## config.mk

```make
export PLATFORM = ihp-sg13g2
export DESIGN_NAME = top_beamformer
export DESIGN_NICKNAME = d
export VERILOG_FILES = /design/src/rtl/top_beamformer.sv
export SDC_FILE = /design/constraint.sdc
export NUM_CORES = 1
export LEC_CHECK = 0
export ABC_AREA = 1
export BUFFER_PORTS_ARGS = -buffer_cell sg13g2_buf_2
export CORE_MARGIN = 24
export CORE_UTILIZATION = 60
export DETAILED_ROUTE_END_ITERATION = 7
export GPL_ROUTABILITY_DRIVEN = 0
export PLACE_DENSITY = 0.9
export RECOVER_POWER = 50
export SLEW_MARGIN = 20
export SYNTH_ARGS = -nofsm -noshare
export SYNTH_HDL_FRONTEND = slang
export SYNTH_SLANG_ARGS = --single-unit
```

## constraint.sdc

```tcl
create_clock -name clk -period 2.5 [get_ports clk]
set_clock_uncertainty 0.05 [all_clocks]
set_input_delay 0.125 -clock clk [delete_from_list [all_inputs] [get_ports clk]]
set_output_delay 0.125 -clock clk [all_outputs]
set_load 0.01 [all_outputs]
```

## src/rtl/top_beamformer.sv

```systemverilog
// top_beamformer: delay-and-sum beamformer over an internal ramp source (BF_APOD_EN halves edge channels)
module top_beamformer #(
  parameter int DATA_WIDTH = 16,
  parameter int NUM_CH = 4,
  parameter int NUM_SAMPLES = 256
) (
  input  logic                                      clk,
  input  logic                                      reset,
  input  logic                                      start,
  input  logic [DATA_WIDTH-1:0]                     x_f,
  input  logic [DATA_WIDTH-1:0]                     z_f,
  output logic signed [DATA_WIDTH+$clog2(NUM_CH)-1:0] beamformed_output,
  output logic                                      valid,
  output logic [1:0]                                debug_state
);
  localparam int AW = $clog2(NUM_SAMPLES);
  localparam int OW = DATA_WIDTH + $clog2(NUM_CH);
`ifdef BF_APOD_EN
  localparam bit APOD = 1'b1;
`else
  localparam bit APOD = 1'b0;
`endif
  typedef enum logic [1:0] {IDLE = 2'd0, CALC = 2'd1, ACCUM = 2'd2, DONE = 2'd3} state_t;
  state_t state, state_nx;
  logic [DATA_WIDTH-1:0] x_lat, z_lat;
  logic [AW-1:0] n;
  logic [AW-1:0] delay [NUM_CH];
  logic [AW-1:0] delay_nx [NUM_CH];
  logic signed [DATA_WIDTH:0] diff;
  logic [DATA_WIDTH:0] mag, tot;
  logic [AW-1:0] idx;
  logic signed [DATA_WIDTH-1:0] samp;
  logic signed [OW-1:0] sum;
  assign debug_state = state;
  // per-channel focusing delay: z plus lateral distance to the element at pitch 4, wrapped by truncation
  always_comb begin
    delay_nx = '{default: '0};
    diff = '0;
    mag = '0;
    tot = '0;
    for (int i = 0; i < NUM_CH; i++) begin
      diff = $signed({x_lat[DATA_WIDTH-1], x_lat}) - $signed((DATA_WIDTH+1)'(i * 4));
      mag = diff[DATA_WIDTH] ? -diff : diff;
      tot = {1'b0, z_lat} + mag;
      delay_nx[i] = tot[AW-1:0];
    end
  end
  // sum of delayed ramp samples across channels; output is wide enough that it cannot overflow
  always_comb begin
    sum = '0;
    idx = '0;
    samp = '0;
    for (int i = 0; i < NUM_CH; i++) begin
      idx = n + delay[i];
      samp = $signed(DATA_WIDTH'(idx)) - $signed(DATA_WIDTH'(NUM_SAMPLES / 2));
      samp = (APOD && (i == 0 || i == NUM_CH - 1)) ? samp >>> 1 : samp;
      sum = sum + OW'(samp);
    end
  end
  // next-state: CALC and DONE are single cycles, ACCUM runs until the last sample index
  always_comb begin
    state_nx = state;
    case (state)
      IDLE:    state_nx = start ? CALC : IDLE;
      CALC:    state_nx = ACCUM;
      ACCUM:   state_nx = (&n) ? DONE : ACCUM;
      default: state_nx = IDLE;
    endcase
  end
  // state register
  always_ff @(posedge clk or negedge reset) begin
    if (!reset) state <= IDLE;
    else state <= state_nx;
  end
  // datapath: latch focus in IDLE, load delays in CALC, stream sums in ACCUM
  always_ff @(posedge clk or negedge reset) begin
    if (!reset) begin
      x_lat <= '0;
      z_lat <= '0;
      n <= '0;
      delay <= '{default: '0};
      beamformed_output <= '0;
      valid <= 1'b0;
    end else begin
      valid <= (state == ACCUM);
      if (state == IDLE && start) begin
        x_lat <= x_f;
        z_lat <= z_f;
      end
      if (state == CALC) begin
        delay <= delay_nx;
        n <= '0;
      end
      if (state == ACCUM) begin
        beamformed_output <= sum;
        n <= n + AW'(1);
      end
    end
  end
endmodule

```

Word level (Yosys, flattened, before mapping) --
Cells that the tools add are included.
Storage, ports and cells: register bits after elaboration 85, input port bits 35, ROM bits 0, output and inout port bits 21, bits in latches 0, RAM bits 0, memories kept 0, logic and storage cells 48
Operators by class: reduce and logical (&&, ||, !) cells 4, multiplexer cells 9, divide/modulo/power cells 0, shifts and indexed selects 0, equality and inequality tests 2, bitwise logic cells 0, multiply operators 0, $lt $le $gt $ge 0, add/subtract/negate cells 23
Operators by type and width (count):
- 8-bit adder | 8
- 8-bit two-way mux | 6
- 8-bit by 8-bit subtractor with 9-bit output (second input constant) | 4
- 16-bit by 5-bit subtractor with 17-bit output (second input constant) | 2
- 8-bit negator | 4
- 16-bit by 4-bit subtractor with 17-bit output (second input constant) | 1
- 11-bit by 9-bit adder with 12-bit output | 1
- 10-bit by 9-bit adder with 11-bit output | 1
- 9-bit by 9-bit adder with 10-bit output | 1
- 8-bit by 1-bit adder with 8-bit output (second input constant) | 1
- 8-bit AND reduction | 1
- 2-bit case mux with 3 select lines | 1
- 2-bit by 1-bit == test with 1-bit output (second input constant) | 1
- 2-bit == test (second input constant) | 1
- 2-bit logical NOT | 1
- 1-bit two-way mux | 2
- 2-bit nonzero test | 1
- 1-bit logical AND | 1

Longest topological paths before layout --
word-level depth 5, mapped depth 30, mapped depth without buffers 29

Worst setup path after synthesis --
OpenSTA, ideal clock, no wires.
kind reg-to-reg, start register n[1], end register beamformed_output[16], required time 2.330 ns, cell stages (with the launch flop) 27, data arrival time 1.881 ns, setup slack 0.450 ns, setup time 0.120 ns, clock period less this slack 2.050 ns, path buffers 1, path through dfrbpq_1 buf_16 nand2_1 nand2_1 nand2_1 xnor2_1 inv_1 nand2_2 nand2_1 nand2_2 nand2_2 inv_1 nand3_1 nand2_2 nand2_2 nand2_2 nor2_1 o21ai_1 a21oi_2 o21ai_1 nand2_2 nand2_2 nand2_2 nand2_2 nand2_2 nand3_1 nand2_1
Between the ends: word-level cells in the longest chain between the ends 5, elaborated cells on any way between the ends 11, those cells by class 11 x add/sub
RTL lines:
- start: declaration | RTL line 26 | logic [AW-1:0] n;
- start signal: assignment | RTL line 96 | n <= n + AW'(1);
- 8-bit adder | RTL line 54 | idx = n + delay[i];
- 8-bit by 8-bit subtractor with 9-bit output | RTL line 55 | samp = $signed(DATA_WIDTH'(idx)) - $signed(DATA_WIDTH'(NUM_SAMPLES / 2));
- 9-bit by 9-bit adder with 10-bit output | RTL line 57 | sum = sum + OW'(samp);
- 10-bit by 9-bit adder with 11-bit output | RTL line 57
- 11-bit by 9-bit adder with 12-bit output (*) | RTL line 57
- end signal: assignment | RTL line 95 | beamformed_output <= sum;
- end: declaration | RTL line 12 | output logic signed [DATA_WIDTH+$clog2(NUM_CH)-1:0] beamformed_output,
Every way passes the cells marked *; elsewhere a longest branch is shown, timed or not. A chain may end at the register's enable or synchronous reset.

Final worst setup path --
start register x_lat[5], end register delay[15] (netlist name)
Between the ends: word-level cells in the longest chain between the ends 4
RTL lines:
- start: declaration | RTL line 25 | logic [DATA_WIDTH-1:0] x_lat, z_lat;
- start signal: assignment | RTL line 78 | x_lat <= '0;
- start signal: assignment | RTL line 87 | x_lat <= x_f;
- 16-bit by 5-bit subtractor with 17-bit output (*) | RTL line 42 | diff = $signed({x_lat[DATA_WIDTH-1], x_lat}) - $signed((DATA_WIDTH+1)'(i * 4));
- 8-bit negator | RTL line 43 | mag = diff[DATA_WIDTH] ? -diff : diff;
- 8-bit two-way mux (*) | RTL line 43
- 8-bit adder (*) | RTL line 44 | tot = {1'b0, z_lat} + mag;
- end signal: assignment | RTL line 91 | delay <= delay_nx;
- end: declaration | RTL line 27 | logic [AW-1:0] delay [NUM_CH];
Marked as above.

==> out/results.env <==
RUN_STATUS='finished with violations'
VIOLATIONS='fanout limit'
TRITONCTS='done'
STARTPOINT_TYPE='register'
SYNTH-SIMPLE-AREA-SHARE=0.296
FIRST_GLOBAL_VIAS=5285
WORSTSETUPPATHTYPE='reg -> reg'
ANTENNA_LEFT=0
POSTSYNTHREGISTERBITS=73
DPL.HPWL_UM=14500
OVERFLOW=0
POST_SYN_NETS=911
DRT_PRE_ANTENNA_ITERS=5
SYN-INSTANCE-COUNT=876
SYNTH.AVG_CELL_AREA_UM2=12.8
SYN_AREA_UM2=11200
CORE-AREA_UM2=18000
CTS_HTREE_LEVELS=4
ROUTEDWLPERCELL_UM=19.7
SETUP_VIOL=0
SYNTH.LIB_CELLS_USED.DISTINCT=31
SYNTH-WARNING-COUNT=1
TRITONCTS.NUM_BUFFERS=17
TIMING_MAX_TRANSITION_VIOLATIONS_FINAL=0
VDD_DROP_MAX_V=0.00564
XOR_XNOR_SHARE_OF_THE_SYNTHESIZED_AREA=0.179
INSERTION_DELAY_NS=0.34
FP.DIEH_UM=185
VIA_PER_INST=5.56
DIE_W_UM=185
IO_BUFFER_COUNT=46
FINAL-HOLD-VIOLATION-COUNT=0
ROW_COUNT=35
POWER.DENSITY_CELL_AREA_nW_PER_UM2=193
DESIGN.DIE.AREA_UM2=34100
AREA_GROWTH_SYN_TO_LAYOUT_PCT=10.4
DRC_VIOLATIONS_LEFT=0
WORST_SLEW_MARGIN_REL=0.834
AREA_OCCUPIED_BY_REGISTERS_UM2=3580
POWER.LEAKAGE_uW=0.437
MAXCAPVIOLCOUNT=0
YOSYS-MUX-AREA-FRACTION=0.0130
FILLERS=870
CTSROOTBUFFERMASTER='sg13g2_buf_4'
MULTI_INPUT_COMB_AREA_UM2=6660
POST_ROUTE_CELLS_DRIVE_ABOVE_1_SHARE=0.133
RSZ0062_AT_GRT='true'
SYNTH_COMPOUND_GATE_AREA_SHARE=0.106
POST_CTS_CLOCK_SLEW_AT_THE_LAUNCH_AND_CAPTURE_REGISTERS_OF_THE_WORST_SETUP_AND_HOLD_PATHS_NS=0.04
DRT_FIRST_ITER_VIOLATIONS=389
WORST_EP_ARRIVAL_TIME_NS=2.52
TAP-CELL-COUNT=0
SYNTH_SEQ_AREA_SHARE=0.319
CLOCK_SINKS=73
END_KIND='register'
CRITICAL_PATH.REG2REG.STARTPOINT='x_lat[5]'
VIAS=5450
FIRST_PASS_GRT_WIRE_LENGTH_UM=31900
WIRELENGTH_UM=19300
WORST_MIN_PATH_START='start'
TIMING.FINAL.CRIT_SHARE=0.942
MIN_PERIOD_NS=2.35
INITIAL_UTILIZATION=0.621
NUMPLACEDINSTANCES=923
CRIT_REQUIRED_NS=2.67
CRIT_PATH_CELL_TRACE='nor2_2, nand2_2, nor2_2, nand3_1, and2_1, o21ai_1, xnor2_1, nor2_1, nor2_2, o21ai_1, nand2_1, o21ai_1, a21o_1, a21o_2, nand2_1, nand2_1, xnor2_1, a21oi_1'
YS_DOMINANT_REG_CELL='sg13g2_dfrbpq_1'
ANTENNA_FOUND_INITIAL=0
CP_SLOWEST_CELL='sg13g2_dfrbpq_1'
PIN_COUNT_OF_THE_BIGGEST_NET_ENTERING_GLOBAL_ROUTING=17
WORSTSETUPSTARTPOINT='x_lat[5]'
WORST-R2R-SETUP-SLACK_NS=0.15
WORST-PATH-MAX-FANOUT=7
ANTENNADIODECOUNT=0
MIN-DELAY-PATH-CLASS='in -> reg'
MAX_CLOCK_FREQ_MHz=425
COMBINATIONAL_FAMILY_WITH_THE_MOST_AREA_AFTER_SYNTHESIS='simple AND/OR/NAND/NOR gates'
FIN_CELLS=980
DRV_FANOUT=1
TOTALPOWERFINAL_uW=2390
PORTS=56
GLOBAL_ROUTE.USAGE.TOTAL=0.0800
WORST_PIN_SLEW_NS=0.417
SLOWEST_DELAY_NS=0.22
CTS-ROOT-TO-SINK-BUFFERS=2
NNETSFINAL=1010
[where the power goes]
part	internal (µW)	total, µW	switching [µW]
clock	491	826	335
combinational	33.6	57.7	24.0
sequential	1500	1500	0
[what timing repair did]
item / in CTS / in global routing
endpoints found under the setup margin: 0 / 6
setup buffers: 0 / 8
resized for setup: 0 / 5
hold buffers: 25 / 0
hold endpoints to repair: 27 / 0
[worst paths after layout]
check | cells past startpoint | endpoint
hold reg to reg | 2 | beamformed_output[8]
max in group asynchronous | 5 | x_lat[9]
min in group asynchronous | 2 | delay[15]
setup / recovery | 18 | delay[15]
setup reg to reg | 18 | delay[15]
hold / removal | 3 | x_lat[1]
[Yosys cell counts, types with 6 or more instances]
| master | count | area, µm² |
|---|---|---|
| sg13g2_nor2_2 | 6 | 65.3 |
| sg13g2_inv_1 | 86 | 468 |
| sg13g2_xnor2_1 | 99 | 1440 |
| sg13g2_buf_2 | 8 | 72.6 |
| sg13g2_dfrbpq_1 | 73 | 3580 |
| sg13g2_mux2_1 | 8 | 145 |
| sg13g2_nand2_2 | 57 | 621 |
| sg13g2_nand2_1 | 143 | 1040 |
| sg13g2_and2_1 | 11 | 99.8 |
| sg13g2_o21ai_1 | 36 | 327 |
| sg13g2_nand2b_1 | 12 | 109 |
| sg13g2_buf_1 | 26 | 189 |
| sg13g2_xor2_1 | 39 | 566 |
| sg13g2_a21o_1 | 7 | 88.9 |
| sg13g2_nor2_1 | 96 | 697 |
| sg13g2_nand3_1 | 58 | 526 |
| sg13g2_a21oi_1 | 75 | 680 |
[stage by stage]
step	hold WS, ns	setup WS, ns	TNS [ns]	area [µm²]	util
after floorplan	0.172	0.450	0	11200	-
after global placement	0.230	0.249	0	11500	0.637
after detailed placement	0.236	0.169	0	11500	0.637
after CTS	0.0905	0.150	0	12300	0.684
after global routing	0.168	-0.0510	-0.0606	12400	0.686
final	0.126	0.145	0	12400	0.686
[metal layers]
layer,wire (µm),track usage
Metal5,0,0
Metal4,858,0.00185
Metal3,7650,0.114
Metal2,10800,0.216
[logic make-up after synthesis]
kind of cell	count (synthesis)
flops	73
buf+inv	134
simple gates	397
xor+xnor	138
compound gates	125
other cells	1
mux	8
[area by class of cell]
cell class              instances  share of cell area
tie cells                       1            0.000587
repair buffers                123              0.0951
clock inverters                 7             0.00308
flip-flops and latches         73               0.290
clock buffers                  17              0.0317
inverters                      91              0.0415
multi-input cells             668               0.538
[critical path: cells and delay by family, from the launching register on]
| family | cells | cell delay (ns) |
|---|---|---|
| flops | 1 | 0.22 |
| compound gates | 6 | 0.76 |
| xor+xnor | 2 | 0.22 |
| simple gates | 10 | 0.99 |
[cells in the final DEF (no fill, tap or decap)]
| cell | instances |
|---|---|
| sg13g2_nand2_1 | 143 |
| sg13g2_nand2_2 | 57 |
| sg13g2_nand3b_1 | 2 |
| sg13g2_dfrbpq_1 | 71 |
| sg13g2_mux2_1 | 8 |
| sg13g2_xor2_1 | 39 |
| sg13g2_buf_2 | 31 |
| sg13g2_nor3_1 | 2 |
| sg13g2_nor2_1 | 95 |
| sg13g2_dlygate4sd3_1 | 25 |
| sg13g2_a22oi_1 | 2 |
| sg13g2_and2_1 | 11 |
| sg13g2_a21oi_1 | 75 |
| sg13g2_tielo | 1 |
| sg13g2_nor2b_2 | 1 |
| sg13g2_o21ai_1 | 36 |
| sg13g2_nand2b_1 | 12 |
| sg13g2_a21o_1 | 7 |
| sg13g2_inv_4 | 2 |
| sg13g2_buf_8 | 16 |
| sg13g2_nor2_2 | 7 |
| sg13g2_dfrbpq_2 | 2 |
| sg13g2_nand2b_2 | 4 |
| sg13g2_nand3_1 | 58 |
| sg13g2_a21oi_2 | 4 |
| sg13g2_buf_4 | 1 |
| sg13g2_nor2b_1 | 5 |
| sg13g2_a21o_2 | 1 |
| sg13g2_inv_1 | 92 |
| sg13g2_buf_1 | 67 |
| sg13g2_inv_2 | 4 |
| sg13g2_xnor2_1 | 99 |
[flip-flops by register name (all words and copies together), names as in the netlist]
register / count
x_lat: 16
delay: 29
valid: 1
z_lat: 8
beamformed_output: 9
n: 8
debug_state: 2
Note: power is estimated with default switching activity, not from simulation.
